<file path="config.mk">
export PLATFORM = ihp-sg13g2
export DESIGN_NAME = seq_shift_add_multiplier
export DESIGN_NICKNAME = d
export VERILOG_FILES = /design/src/rtl/seq_shift_add_multiplier_pkg.sv /design/src/rtl/seq_shift_add_multiplier_datapath.sv /design/src/rtl/seq_shift_add_multiplier_shr64.sv /design/src/rtl/seq_shift_add_multiplier.sv
export SDC_FILE = /design/constraint.sdc
export NUM_CORES = 1
export LEC_CHECK = 0
export BUFFER_PORTS_ARGS = -buffer_cell sg13g2_buf_4
export CAP_MARGIN = 20
export CORE_MARGIN = 20
export CORE_UTILIZATION = 45
export CTS_CLUSTER_DIAMETER = 60
export CTS_CLUSTER_SIZE = 4
export DETAILED_ROUTE_END_ITERATION = 12
export PLACE_DENSITY = 0.67
export SYNTH_ARGS = -nofsm -noshare
export SYNTH_HDL_FRONTEND = slang
export SYNTH_SLANG_ARGS = --single-unit
export TNS_END_PERCENT = 100
</file>
<file path="constraint.sdc">
create_clock -name clk -period 2.44 [get_ports clk]
set_input_delay 0.122 -clock clk [delete_from_list [all_inputs] [get_ports clk]]
set_output_delay 0.122 -clock clk [all_outputs]
set_load 0.01 [all_outputs]
</file>
<file path="src/rtl/seq_shift_add_multiplier_pkg.sv">
// ============================================================================
// seq_shift_add_multiplier_pkg : shared state encoding and sizing constants
// Revision: 1.0
// ============================================================================
`default_nettype none

package seq_shift_add_multiplier_pkg;

    localparam int WIDTH_DEFAULT = 32;
    localparam int CNT_W_DEFAULT = 6;
    localparam int SHR_W         = 64;

    typedef enum logic [1:0] {
        ST_IDLE = 2'b00,
        ST_CALC = 2'b01,
        ST_DONE = 2'b10
    } state_e;

endpackage

`default_nettype wire

</file>
<file path="src/rtl/seq_shift_add_multiplier_datapath.sv">
// ============================================================================
// seq_shift_add_multiplier_datapath : operand/product registers, adder, shift
// Revision: 1.0
// ============================================================================
`default_nettype none

module seq_shift_add_multiplier_datapath
    import seq_shift_add_multiplier_pkg::*;
#(
    parameter int WIDTH = WIDTH_DEFAULT
) (
    input  logic                 clk,
    input  logic                 reset_n,
    input  logic                 load,
    input  logic                 step,
    input  logic [WIDTH-1:0]     multiplicand,
    input  logic [WIDTH-1:0]     multiplier,
    output logic [2*WIDTH-1:0]   product
);

    logic [WIDTH-1:0]   mcand_q, mcand_d;
    logic [2*WIDTH-1:0] product_q, product_d;
    logic [WIDTH:0]     sum;
    logic [SHR_W-1:0]   shr_in;
    logic [SHR_W-1:0]   shr_out;
    logic               shr_msb_unused;

    // Full 33-bit sum; its carry replaces the zero the shifter inserts at the MSB.
    assign sum    = {1'b0, product_q[2*WIDTH-1:WIDTH]}
                  + (product_q[0] ? {1'b0, mcand_q} : '0);
    assign shr_in = {sum[WIDTH-1:0], product_q[WIDTH-1:0]};

    seq_shift_add_multiplier_shr64 u_shr64 (
        .en   (1'b1),
        .din  (shr_in),
        .dout (shr_out)
    );

    assign shr_msb_unused = shr_out[SHR_W-1];

    always_comb begin
        mcand_d   = mcand_q;
        product_d = product_q;
        if (load) begin
            mcand_d   = multiplicand;
            product_d = {{WIDTH{1'b0}}, multiplier};
        end else if (step) begin
            product_d = {sum[WIDTH], shr_out[SHR_W-2:0]};
        end
    end

    always_ff @(posedge clk or negedge reset_n) begin
        if (!reset_n) begin
            mcand_q   <= '0;
            product_q <= '0;
        end else begin
            mcand_q   <= mcand_d;
            product_q <= product_d;
        end
    end

    assign product = product_q;

endmodule

`default_nettype wire

</file>
<file path="src/rtl/seq_shift_add_multiplier_shr64.sv">
// ============================================================================
// seq_shift_add_multiplier_shr64 : 64-bit one-bit logical right shifter
// Revision: 1.0
// ============================================================================
`default_nettype none

module seq_shift_add_multiplier_shr64
    import seq_shift_add_multiplier_pkg::*;
(
    input  logic             en,
    input  logic [SHR_W-1:0] din,
    output logic [SHR_W-1:0] dout
);

    assign dout = en ? {1'b0, din[SHR_W-1:1]} : din;

endmodule

`default_nettype wire

</file>
<file path="src/rtl/seq_shift_add_multiplier.sv">
// ============================================================================
// seq_shift_add_multiplier : sequential unsigned WIDTH x WIDTH shift-add multiply
// Revision: 1.0
// ============================================================================
`default_nettype none

module seq_shift_add_multiplier
    import seq_shift_add_multiplier_pkg::*;
#(
    parameter int WIDTH = WIDTH_DEFAULT,
    parameter int CNT_W = CNT_W_DEFAULT
) (
    input  logic                 clk,
    input  logic                 reset_n,
    input  logic                 start,
    input  logic [WIDTH-1:0]     multiplicand,
    input  logic [WIDTH-1:0]     multiplier,
    output logic                 busy,
    output logic                 done,
    output logic [2*WIDTH-1:0]   product
);

    state_e           state_q, state_d;
    logic [CNT_W-1:0] count_q, count_d;
    logic             busy_q, busy_d;
    logic             done_q, done_d;
    logic             load;
    logic             step;

    // busy/done are computed for the state being entered so they stay registered.
    always_comb begin
        state_d = state_q;
        count_d = count_q;
        busy_d  = 1'b0;
        done_d  = 1'b0;
        load    = 1'b0;
        step    = 1'b0;
        case (state_q)
            ST_IDLE: begin
                if (start) begin
                    load    = 1'b1;
                    count_d = '0;
                    busy_d  = 1'b1;
                    state_d = ST_CALC;
                end
            end
            ST_CALC: begin
                step    = 1'b1;
                busy_d  = 1'b1;
                count_d = count_q + 1'b1;
                if (count_q == CNT_W'(WIDTH - 1)) begin
                    done_d  = 1'b1;
                    state_d = ST_DONE;
                end
            end
            ST_DONE: begin
                state_d = ST_IDLE;
            end
            default: begin
                state_d = ST_IDLE;
            end
        endcase
    end

    always_ff @(posedge clk or negedge reset_n) begin
        if (!reset_n) begin
            state_q <= ST_IDLE;
            count_q <= '0;
            busy_q  <= 1'b0;
            done_q  <= 1'b0;
        end else begin
            state_q <= state_d;
            count_q <= count_d;
            busy_q  <= busy_d;
            done_q  <= done_d;
        end
    end

    seq_shift_add_multiplier_datapath #(
        .WIDTH (WIDTH)
    ) u_datapath (
        .clk          (clk),
        .reset_n      (reset_n),
        .load         (load),
        .step         (step),
        .multiplicand (multiplicand),
        .multiplier   (multiplier),
        .product      (product)
    );

    assign busy = busy_q;
    assign done = done_q;

endmodule

`default_nettype wire

</file>
# ---- After elaboration in Yosys (flattened, before gate mapping)
# Index checks and enable logic that the tools add are counted.
dict set report totals {
  in_bits 67
  output_inout_bits 66
  register_bits 106
}
dict set report classes {
  reduce_logical 5
  n_mux 14
  n_eq_ne 4
  n_addsub 2
}
# op count
set op_table {}
lappend op_table {{$mux W64} 2}
lappend op_table {{$add A32 B33 Y33} 1}
lappend op_table {{$mux W32} 1}
lappend op_table {{$pmux W6 S2} 1}
lappend op_table {{$add A6 B1 Y6 const B} 1}
lappend op_table {{$eq A6 B5 Y1 const B} 1}
lappend op_table {{$mux W6} 1}
lappend op_table {{$mux W1} 5}
lappend op_table {{$mux W2} 2}
lappend op_table {{$ne A2 B2 Y1 const B} 2}
lappend op_table {{$pmux W2 S2} 1}
lappend op_table {{$reduce_and A2 Y1} 2}
lappend op_table {{$reduce_bool A2 Y1} 2}
lappend op_table {{$eq A2 B1 Y1 const B} 1}
lappend op_table {{$logic_not A2 Y1} 1}
lappend op_table {{$pmux W1 S2} 1}

# ---- Depth between registers and ports, before layout
# Gate-level depths: netlist (run 1).
dict set report logic_depth {
  word_depth 4
  ltp_mapped 13
}

# ---- Cells and area by module
# Synthesis (run 1) repeated with hierarchy kept, for this count alone.
dict set report hier_totals {
  cells_unflattened 1148
  area_unflattened_um2 15785.8
}
# module seq_area_each_um2 cells_each n_inst area_each_um2
set modules_own_cells {}
lappend modules_own_cells {seq_shift_add_multiplier_datapath 4702.9 1030 1 13476.2}
lappend modules_own_cells {seq_shift_add_multiplier_shr64 0.0 71 1 1476.9}
lappend modules_own_cells {seq_shift_add_multiplier 489.9 47 1 832.7}

# ---- Worst setup path after synthesis (run 1)
# Ideal clock, no wire load.
dict set report synth_timing {
  path_type {register to register}
  startpoint {reg u_datapath.product_q[37] (netlist: u_datapath.product[37])}
  endpoint {reg u_datapath.product_q[57] (netlist: u_datapath.product[57])}
  path_buffers 1
  setup_ps 128
  slack_ps 660
  stages_incl_launch_ff 13
  synth_period_minus_slack_ps 1780
  t_arrival_ps 1652
  cell_sequence {dfrbpq_1 -> buf_16 -> a21oi_1 -> or4_1 -> or4_2 -> and3_1 -> a221oi_1 -> a21o_1 -> nand2b_1 -> a21o_1 -> a21oi_1 -> xnor2_1 -> o21ai_1}
}
dict set report synth_between {
  elab_chain_cells 3
}
# item line_no
set synth_rtl {}
lappend synth_rtl {{from (decl)} seq_shift_add_multiplier_datapath.sv:22} ;# logic [2*WIDTH-1:0] product_q, product_d;
lappend synth_rtl {{from (signal assigned)} seq_shift_add_multiplier_datapath.sv:58} ;# product_q <= product_d;
lappend synth_rtl {{$add A32 B33 Y33} seq_shift_add_multiplier_datapath.sv:30} ;# + (product_q[0] ? {1'b0, mcand_q} : '0);
lappend synth_rtl {{$mux W64} seq_shift_add_multiplier_datapath.sv:47} ;# end else if (step) begin
lappend synth_rtl {{$mux W64} seq_shift_add_multiplier_datapath.sv:44} ;# if (load) begin
# Every way passes these cells. The select of a mux whose other input is x is not followed.
# A chain may end at the register's enable or synchronous reset.

# ---- Worst setup path after layout (run 1)
dict set report layout_timing {
  startpoint {reg u_datapath.product_q[0] (netlist: u_datapath.product[0])}
  endpoint {reg u_datapath.product_q[63] (netlist: u_datapath.product[63])}
}
dict set report layout_between {
  elab_chain_cells 4
}
# item line_no
set layout_rtl {}
lappend layout_rtl {{$mux W32} seq_shift_add_multiplier_datapath.sv:30}
lappend layout_rtl {{$add A32 B33 Y33} seq_shift_add_multiplier_datapath.sv:30}
lappend layout_rtl {{$mux W64} seq_shift_add_multiplier_datapath.sv:47}
lappend layout_rtl {{$mux W64} seq_shift_add_multiplier_datapath.sv:44}
# Every way passes these cells. The select of a mux whose other input is x is not followed.

==> out/metrics.csv, run 1 <==
stage,metric,value,unit
run_status,outcome,"finished, violations left",
run_status,failing checks,fanout limit,
timing,fin crit share,85.6,%
synth,mux contribution to synthesized area,3.69,%
synth,Netlist cell types,35,
cts,Root Buffer,buf_8,
cells_and_area,multi-input combinational cell area,6490,µm²
floorplan,Well-Tap Cells,0,
synth,compound-gate portion of the synthesized area,19.5,%
synth,Syn Nets,929,
synth,sequential-to-total area share from yosys stat,40.6,%
timing,max-slew violation count,0,
cts,Clock Latency Late Sink,0.31,ns
timing,Least-Margin Pin Slew,0.308,ns
cells_and_area,n_diodes,0,
floorplan,die area,43500,µm²
cts,clock slew seen by the registers of the worst setup and hold paths,0.03,ns
synth,XOR/XNOR share of the synthesized area,7.72,%
setup_path,"Arr. time, crit path",2.27,ns
setup_path,Setup crit end kind,flop,
cells_and_area,fin nets,1128,
synth,Yosys reg bits,106,
timing,Achievable Freq,479,MHz
pwr,PwrDens,597,nW/µm²
cells_and_area,layout cell share with drive strength beyond 1,15.6,%
setup_path,CP bufs+invs,5,
synth,yosys warns,1,
grt,largest net degree at the start of global routing,17,
setup_path,r2r endpoint,u_datapath.product[63]$_DFFE_PN0P_,
hold_path,Hold Path End,u_datapath.mcand_q[12]$_DFFE_PN0P_,
grt,initial antenna violation count,0,
timing,max_slew headroom,87.7,%
cells_and_area,post-route non-filler standard cell count,1065,
synth,largest family of logic cells by synthesized area,simple AND/OR/NAND/NOR gates,
grt,Tot GR Track Use,8.58,%
placed_design,post-DP HPWL,21800,µm
pwr,Max VDD drop,0.00694,V
setup_path,crit-path cells,buf_2 -> buf_1 -> buf_2 -> buf_1 -> nand2_1 -> xor2_1 -> nor4_1 -> inv_1 -> nor3_1 -> a21oi_2 -> a21oi_1 -> a21o_1,
grt,vias in the first global route,6741,
floorplan,Core ar.,27300,µm²
flow_run,Max Cap Viol,0,
floorplan,Die H,209,µm
setup_path,FF-to-FF path depth,12,
cells_and_area,Reg area,5190,µm²
setup_path,Crit. path cell count,12,
setup_path,CP Launch Type,flop,
timing,Final Critical Period,2.09,ns
synth,Yosys top cell by area,dfrbpq_1,
synth,area of the mapped netlist,12800,µm²
cells_and_area,number of fill cells,1474,
drt,drt first pass iters,5,
placed_design,GP Congestion,0.583,
synth,post-synth top area share,40.6,%
grt,Congestion Overflow GR,0,
cts,# clock sinks,106,
timing,Worst Clk Skew,0.0184,ns
hold_path,Hold Path Origin,multiplicand[12],
cts,Num CTS Buffers,17,
setup_path,crit-path max cell delay,0.25,ns
floorplan,I/O Pins,133,
hold_path,Hold Path Class,in -> reg,
drt,total number of vias,6583,
setup_path,R2R setup slack,0.35,ns
setup_path,CP required,2.62,ns
drt,vias per inst,6.18,
timing,pins over their fanout limit,1,
timing,final hold vios,0,
drt,Final ANT Viol Nets,0,
setup_path,CP max stage cell,nor4_1,
placed_design,input/output buffers,132,
setup_path,reg-to-reg startpoint,u_datapath.product[0]$_DFFE_PN0P_,
synth,ys flop type,dfrbpq_1,
placed_design,Post-Place Cells,1000,
hold_path,worst hold stages,3,
drt,WL/cell,26.2,µm
floorplan,row count,43,
setup_path,cell family with most CP delay,buffers and inverters,
synth,Mean Syn Cell Area,14.8,µm²
cts,CTS Buffer Depth,2,
setup_path,CP Class,reg -> reg,
synth,Post-Synthesis Cells,862,
cts,PostCTS Resize Cnt,0,
floorplan,Initial Util,46.8,%
cts,Clock H-tree levels,4,
timing,setup TNS,0,ns
drt,residual DRC count,0,
timing,unrepaired setup endpoints after global routing,no,
cts,TritonCTS clock tree,done,
pwr,P_leak,0.824,µW
cells_and_area,area grow syn2layout,24.5,%
drt,Initial DRC Count,325,
synth,synth top area cells,"dfrbpq_1 (41%), o21ai_1 (9.4%), nand2_1 (7.5%)",
setup_path,maximum fanout along the worst path,8,
timing,# setup viols final,0,
grt,global-route wire length before repair,43300,µm
floorplan,die width,209,µm
synth,Simple-Gate Fraction of Synth Area,19.8,%
drt,WL final,27900,µm
[where the power goes]
| group | internal, µW | total, µW | switching [µW] |
|---|---|---|---|
| clock | 990 | 1490 | 500 |
| combinational | 1880 | 3830 | 1950 |
| sequential | 3520 | 4180 | 657 |
| total | 6390 | 9500 | 3110 |
[flip-flops by register name (all words and copies together) (netlist names)]
signal / flops
done: 1
busy: 1
u_datapath.product: 64
state_q: 2
u_datapath.mcand_q: 32
count_q: 6
[synth_stat cells, types with 18 or more instances]
cell type	n
a21o_1	18
a21oi_1	30
a22oi_1	52
and2_1	20
buf_1	58
dfrbpq_1	106
inv_1	23
mux2_1	26
nand2_1	132
nand3_1	32
nor2_1	41
o21ai_1	132
xnor2_1	48
xor2_1	20
[placed cells by master, fill, tap and decap left out, types with 18 or more instances in the layout]
cell type / n
xnor2_1: 48
and2_1: 20
buf_1: 88
a21oi_1: 30
nor2_1: 41
xor2_1: 20
a22oi_1: 52
dlygate4sd3_1: 42
a21o_1: 18
mux2_1: 26
inv_1: 29
o21ai_1: 132
nand2_1: 132
dfrbpq_1: 106
nand3_1: 32
buf_4: 133
[per-layer routing]
| layer | wire, µm | GRT usage (%) |
|---|---|---|
| Metal3 | 13000 | 14.6 |
| Metal4 | 756 | 0.103 |
| Metal5 | 0 | 0 |
| Metal2 | 14200 | 20.2 |
[timing repair]
action | 4_1_cts | 5_1_grt
hold buffers | 25 | 17
setup buffers | 0 | 0
hold endpoints to repair | 25 | 17
[worst max-delay path by stage]
stage / from / slack, ns / to
2_1_floorplan: u_datapath.product[37]$_DFFE_PN0P_ / 0.66 / u_datapath.product[57]$_DFFE_PN0P_
3_3_place_gp: u_datapath.product[0]$_DFFE_PN0P_ / 0.44 / u_datapath.product[57]$_DFFE_PN0P_
3_5_place_dp: u_datapath.product[33]$_DFFE_PN0P_ / 0.41 / u_datapath.product[50]$_DFFE_PN0P_
4_1_cts: u_datapath.product[0]$_DFFE_PN0P_ / 0.38 / u_datapath.product[63]$_DFFE_PN0P_
5_1_grt: u_datapath.product[0]$_DFFE_PN0P_ / 0.09 / u_datapath.product[52]$_DFFE_PN0P_
6_report: u_datapath.product[0]$_DFFE_PN0P_ / 0.35 / u_datapath.product[63]$_DFFE_PN0P_
[layout make-up]
cell class / count / share of cell area [%]
Multi-Input combinational cell: 643 / 40.8
Clock buffer: 17 / 4.71
Inverter: 25 / 0.901
Clock inverter: 6 / 0.205
Timing Repair Buffer: 268 / 20.7
Sequential cell: 106 / 32.6
[metrics by stage]
| stage | cell area (µm²) | total power, µW | util [%] | setup WS, ns | hold slack (ns) |
|---|---|---|---|---|---|
| floorplan | 12800 | 6840 | - | 0.660 | 0.218 |
| global placement | 14400 | 7940 | 52.9 | 0.443 | 0.271 |
| detailed placement | 14400 | 7970 | 52.9 | 0.410 | 0.279 |
| CTS | 15600 | 9520 | 57.2 | 0.375 | 0.000308 |
| global route | 15900 | 10100 | 58.3 | 0.0921 | 0.000350 |
| finish | 15900 | 9500 | 58.3 | 0.352 | 0.0200 |
[tightest hold or removal path: cells and delay by family]
kind,cells,cell delay [ns]
buffers and inverters,1,0.06
and+or+nand+nor,1,0.06
AOI/OAI and AO/OA,1,0.04
[kinds of logic after synthesis]
logic type             Yosys count
AO/OA/AOI/OAI                  248
AND/OR/NAND/NOR                301
buffers and inverters          113
flip-flops                     106
XOR/XNOR                        68
multiplexers                    26
No activity file was read; power rests on OpenSTA's default activity.
==> run 2, diff against run 1 <==
CORE_ASPECT_RATIO = 0.7   (was default)
PLACE_DENSITY = 0.69   (was 0.67)
SLEW_MARGIN = 20   (was default)
clock period = 1.7 ns   (was 2.44 ns; I/O delays follow)
==> run 2 against run 1 <==
The run ends with fanout limit, setup timing unresolved. Non-clock buffer count grew 169. Wire length grew 9.8%. Final area grew 11%. Via count grew 9.1%.
==> out/metrics.csv, run 2 (same netlist as run 1, synthesis figures left out) <==
stage,metric,value,unit
cells_and_area,n_diodes,0,
timing,Achievable Freq,543,MHz
grt,vias in the first global route,7506,
drt,WL Metal4,619,µm
pwr,Max VDD drop,0.0202,V
pwr,combinational share of power,45.3,%
grt,largest net degree at the start of global routing,17,
cts,TritonCTS clock tree,done,
setup_path,maximum fanout along the worst path,6,
timing,max-slew violation count,0,
timing,Worst Clk Skew,0.00664,ns
timing,unrepaired setup endpoints after global routing,yes,
cells_and_area,fin nets,1297,
timing,max_slew headroom,80.3,%
floorplan,I/O Pins,133,
floorplan,die area,43700,µm²
cells_and_area,"commonest cells after routing, fill and taps aside","buf_1 (211), buf_4 (135), o21ai_1 (132)",
run_status,outcome,"finished, violations left",
timing,Final Critical Period,1.84,ns
hold_path,worst hold stages,3,
cts,Clock H-tree levels,4,
cells_and_area,number of fill cells,1382,
cts,CTS Buffer Depth,2,
floorplan,Die H,181,µm
grt,Tot GR Track Use,9.31,%
hold_path,Hold Path Origin,multiplier[11],
drt,Metal3 wire len,13900,µm
timing,setup TNS,-1.34,ns
timing,pins over their fanout limit,1,
setup_path,R2R setup slack,-0.14,ns
pwr,PwrDens,840,nW/µm²
drt,WL final,30700,µm
floorplan,Well-Tap Cells,0,
hold_path,Hold Path End,u_datapath.product[11]$_DFFE_PN0P_,
pwr,clock share of power,15.2,%
timing,final hold vios,0,
cts,Root Buffer,buf_8,
cts,Num CTS Buffers,17,
setup_path,Setup crit end kind,flop,
cts,clock slew seen by the registers of the worst setup and hold paths,0.03,ns
cells_and_area,max reg flops,64,
pwr,P_leak,0.749,µW
cells_and_area,Final Core Density,64.4,%
drt,WL/cell,24.7,µm
cells_and_area,layout cell share with drive strength beyond 1,17.5,%
floorplan,row count,36,
grt,Congestion Overflow GR,0,
grt,initial antenna violation count,0,
timing,Least-Margin Pin Slew,0.493,ns
floorplan,Core ar.,27400,µm²
pwr,net switching fraction of the power,32.9,%
timing,hold slack,0.0286,ns
setup_path,CP Class,reg -> reg,
floorplan,Initial Util,46.7,%
run_status,failing checks,"fanout limit, setup timing",
hold_path,Hold Path Class,in -> reg,
drt,vias per inst,5.78,
setup_path,CP required,1.87,ns
drt,drt first pass iters,4,
placed_design,pre-CTS setup slack,-0.176,ns
placed_design,GP Congestion,0.498,
timing,"crit path setup slack, layout",-0.142,ns
flow_run,Max Cap Viol,0,
drt,Metal2 Wirelength,16100,µm
setup_path,CP startpoint,u_datapath.product[0]$_DFFE_PN0P_,
placed_design,input/output buffers,132,
setup_path,reg-to-reg startpoint,u_datapath.product[0]$_DFFE_PN0P_,
timing,fin crit share,108,%
cts,Clock Latency Late Sink,0.30,ns
drt,uppermost routed layer,Metal4,
pwr,total power,14800,µW
cts,# clock sinks,106,
grt,global-route wire length before repair,48400,µm
pwr,P_int,9930,µW
placed_design,post-DP HPWL,23700,µm
floorplan,die width,241,µm
pwr,Sequential Power Share,39.5,%
drt,Final ANT Viol Nets,0,
setup_path,"Arr. time, crit path",2.01,ns
drt,residual DRC count,0,
timing,# setup viols final,15,
setup_path,CP Launch Type,flop,
setup_path,FF-to-FF path depth,12,
setup_path,r2r endpoint,u_datapath.product[58]$_DFFE_PN0P_,
cells_and_area,"commonest non-fill, non-tap cell in the layout",buf_1,
drt,total number of vias,7185,
cells_and_area,area grow syn2layout,37.9,%
pwr,Switch Pwr,4870,µW
drt,Initial DRC Count,302,
-- run 2: changes by cell type in the layout (fill, tap and decap cells not counted), moves of 6 or more --
cell | before | now
buf_1 | 88 | 211
buf_2 | 5 | 31
dlygate4sd3_1 | 42 | 61
buf_8 | 1 | 9
dfrbpq_1 | 106 | 100
dfrbpq_2 | 0 | 6
-- run 2: how the worst max path moves through the flow --
stage               cells after the start                                 end  slack (ns)
global placement                       10  u_datapath.product[43]$_DFFE_PN0P_       -0.11
floorplan                              13  u_datapath.product[50]$_DFFE_PN0P_       0.002
global route                           12  u_datapath.product[58]$_DFFE_PN0P_       -0.29
CTS                                    12  u_datapath.product[58]$_DFFE_PN0P_       -0.12
finish                                 12  u_datapath.product[58]$_DFFE_PN0P_       -0.14
detailed placement                     12  u_datapath.product[57]$_DFFE_PN0P_       -0.18
-- run 2: cell type report --
class	count	area (µm²)	share of cell area (%)
Inverter	25	151	0.854
Sequential cell	106	5200	29.5
Clock inverter	6	32.7	0.185
Multi-Input combinational cell	643	6530	37.1
Clock buffer	26	815	4.62
Timing Repair Buffer	437	4890	27.8
-- run 2: timing repair --
action	CTS	global route
setup buffers	21	13
hold buffers	61	0
endpoints found under the setup margin	15	21
pin swaps	15	31
endpoints found under the hold margin	62	0
gates resized for setup	8	22
-- run 2: metal layers --
layer,track usage (%),vias to the layer above
Metal1,-,3807
Metal2,22.5,3276
Metal3,15.4,102
Metal4,0.0793,0
Metal5,0,-
-- run 2: worst max-delay path, cell delays in order (launching register included) --
cell	delay (ns)
dfrbpq_2	0.23
and3_1	0.09
or4_1	0.22
or4_2	0.23
nand4_1	0.06
buf_2	0.10
nand3_1	0.14
a21oi_2	0.14
o21ai_1	0.11
a22oi_1	0.13
nor3_2	0.08
xnor2_1	0.11
o21ai_1	0.08
-- run 2: through the flow --
step,area (µm²),instances
after floorplan,12800,862
after global placement,15500,1128
after detailed placement,15500,1128
after CTS,17500,1242
after global routing,17600,1243
final,17600,1243
-- run 2: power groups by stage --
stage	combinational, µW	clock, µW	sequential [µW]
6_report	6700	2250	5850
4_1_cts	6560	2280	5830
5_1_grt	7360	2360	5980
2_1_floorplan	4210	0	5630
3_3_place_gp	6230	0	5830
3_5_place_dp	6320	0	5840
==> run 3, diff against run 2 <==
SETUP_SLACK_MARGIN = 0.3   (was default)
==> run 3 against run 2 <==
The flow still finishes with violations (fanout limit, setup timing). Clock-buffer cell count unchanged. Critical path type unchanged. First-iteration DRC count increased by 15%. Register-to-register slack got worse by 0.05 ns. Wire length increased by 3.6%. Final cell count increased by 1.5%. Combinational power increased by 3%. Non-clock buffer count increased by 19.
==> out/metrics.csv, run 3 (same netlist as run 1, synthesis figures left out) <==
stage,metric,value,unit
setup_path,crit-path max cell delay,0.26,ns
cells_and_area,max reg flops,64,
setup_path,Worst path most repeated cell,buf_1,
flow_run,Max Cap Viol,0,
timing,fin crit share,111,%
setup_path,reg-to-reg startpoint,u_datapath.product[0]$_DFFE_PN0P_,
cells_and_area,"commonest non-fill, non-tap cell in the layout",buf_1,
cells_and_area,"commonest cells after routing, fill and taps aside","buf_1 (228), buf_4 (134), o21ai_1 (132)",
setup_path,FF-to-FF path depth,16,
setup_path,R2R setup slack,-0.19,ns
timing,final hold vios,0,
run_status,outcome,"finished, violations left",
pwr,PwrDens,845,nW/µm²
cells_and_area,Final Core Density,64.8,%
cts,CTS Buffer Depth,2,
setup_path,"Arr. time, crit path",2.06,ns
drt,total number of vias,7368,
timing,unrepaired setup endpoints after global routing,yes,
grt,Tot GR Track Use,9.49,%
grt,initial antenna violation count,0,
timing,# setup viols final,20,
grt,vias in the first global route,7642,
cts,TritonCTS clock tree,done,
grt,largest net degree at the start of global routing,17,
placed_design,input/output buffers,132,
floorplan,Die H,181,µm
timing,max_slew headroom,90.0,%
cells_and_area,layout cell share with drive strength beyond 1,18.7,%
setup_path,maximum fanout along the worst path,6,
cts,Clock H-tree levels,4,
cts,clock slew seen by the registers of the worst setup and hold paths,0.03,ns
timing,"crit path setup slack, layout",-0.188,ns
timing,Achievable Freq,530,MHz
setup_path,CP required,1.87,ns
drt,Final ANT Viol Nets,0,
floorplan,row count,36,
drt,WL/cell,25.2,µm
setup_path,CP Launch Type,flop,
cells_and_area,multi-input combinational cell area,6610,µm²
floorplan,I/O Pins,133,
timing,Final Critical Period,1.89,ns
cells_and_area,fin nets,1316,
cells_and_area,number of fill cells,1413,
floorplan,die width,241,µm
timing,Least-Margin Pin Slew,0.252,ns
hold_path,Hold Path Origin,multiplier[1],
cells_and_area,Reg area,5200,µm²
cells_and_area,n_diodes,0,
setup_path,r2r endpoint,u_datapath.product[38]$_DFFE_PN0P_,
drt,residual DRC count,0,
cells_and_area,area grow syn2layout,38.8,%
hold_path,Hold Path End,u_datapath.product[1]$_DFFE_PN0P_,
setup_path,CP Class,reg -> reg,
cts,Clock Latency Late Sink,0.30,ns
floorplan,Well-Tap Cells,0,
setup_path,CP max stage cell,or4_1,
pwr,Max VDD drop,0.0387,V
pwr,total power,15000,µW
drt,WL final,31800,µm
placed_design,GP Congestion,0.495,
cts,Num CTS Buffers,17,
setup_path,CP bufs+invs,10,
hold_path,worst hold stages,3,
timing,Worst Clk Skew,0.00497,ns
placed_design,post-DP HPWL,24200,µm
drt,drt first pass iters,5,
cts,Root Buffer,buf_8,
setup_path,Setup crit end kind,flop,
timing,pins over their fanout limit,1,
timing,max-slew violation count,0,
run_status,failing checks,"fanout limit, setup timing",
setup_path,crit-path cells,a21oi_2 -> or4_1 -> or4_1 -> and3_1 -> buf_1 -> buf_1 -> buf_1 -> buf_1 -> buf_1 -> buf_1 -> buf_1 -> buf_1 -> buf_1 -> buf_2 -> xnor2_1 -> o21ai_1,
pwr,P_leak,0.736,µW
hold_path,Hold Path Class,in -> reg,
grt,global-route wire length before repair,49600,µm
timing,hold slack,0.0144,ns
floorplan,Initial Util,46.7,%
setup_path,cell family with most CP delay,buffers and inverters,
floorplan,die area,43700,µm²
floorplan,Core ar.,27400,µm²
cts,# clock sinks,106,
grt,Congestion Overflow GR,0,
drt,Initial DRC Count,347,
drt,vias per inst,5.84,
==> run 3: changes by cell type in the layout (fill, tap and decap cells not counted), sizes merged <==
cell         delta
dlygate4sd3     -3
buf            +22
==> run 3: through the flow <==
step | instances | setup slack, ns | area (µm²) | TNS, ns
4_1_cts | 1247 | -0.127 | 17600 | -1.38
5_1_grt | 1262 | -0.301 | 17700 | -5.01
6_report | 1262 | -0.188 | 17700 | -2.34
2_1_floorplan | 862 | 0.00769 | 12800 | 0
3_3_place_gp | 1129 | -0.145 | 15500 | -0.377
3_5_place_dp | 1129 | -0.158 | 15500 | -1.43
==> run 3: report_power, final <==
group / internal [µW] / switching, µW
logic: 3420 / 3460
clock network: 1480 / 782
registers: 5060 / 789
==> run 3: timing repair <==
action | CTS | global route
hold buffers | 58 | 0
gates resized for setup | 15 | 22
gates cloned | 0 | 0
setup endpoints to repair | 24 | 27
endpoints found under the hold margin | 58 | 0
pin swaps | 17 | 27
setup buffers | 28 | 15
==> run 3: worst max-delay path by stage <==
stage	end	cells after the start	slack (ns)	from
finish	u_datapath.product[38]$_DFFE_PN0P_	16	-0.19	u_datapath.product[0]$_DFFE_PN0P_
global route	u_datapath.product[59]$_DFFE_PN0P_	14	-0.30	u_datapath.product[0]$_DFFE_PN0P_
CTS	u_datapath.product[60]$_DFFE_PN0P_	14	-0.13	u_datapath.product[0]$_DFFE_PN0P_
detailed placement	u_datapath.product[63]$_DFFE_PN0P_	12	-0.16	u_datapath.product[0]$_DFFE_PN0P_
global placement	u_datapath.product[62]$_DFFE_PN0P_	12	-0.15	u_datapath.product[0]$_DFFE_PN0P_
floorplan	u_datapath.product[50]$_DFFE_PN0P_	13	0.008	u_datapath.product[37]$_DFFE_PN0P_
==> run 3: layer usage <==
metal	share of wire (%)	track usage, %	wire length (µm)
Metal2	54	23.5	17100
Metal3	43	15.2	13800
Metal4	2.7	0.218	866
Metal5	0.10	0	33
==> run 3: area by class of cell <==
cell class	count	area share, %
clock buffers	26	4.59
clock inverters	6	0.184
inverters	25	0.849
multi-input cells	643	37.3
flip-flops and latches	106	29.3
repair buffers	456	27.8
==> run 3: tightest hold or removal path, stage by stage <==
cell     delay (ns)
buf_4          0.06
a22oi_1        0.08
o21ai_1        0.06
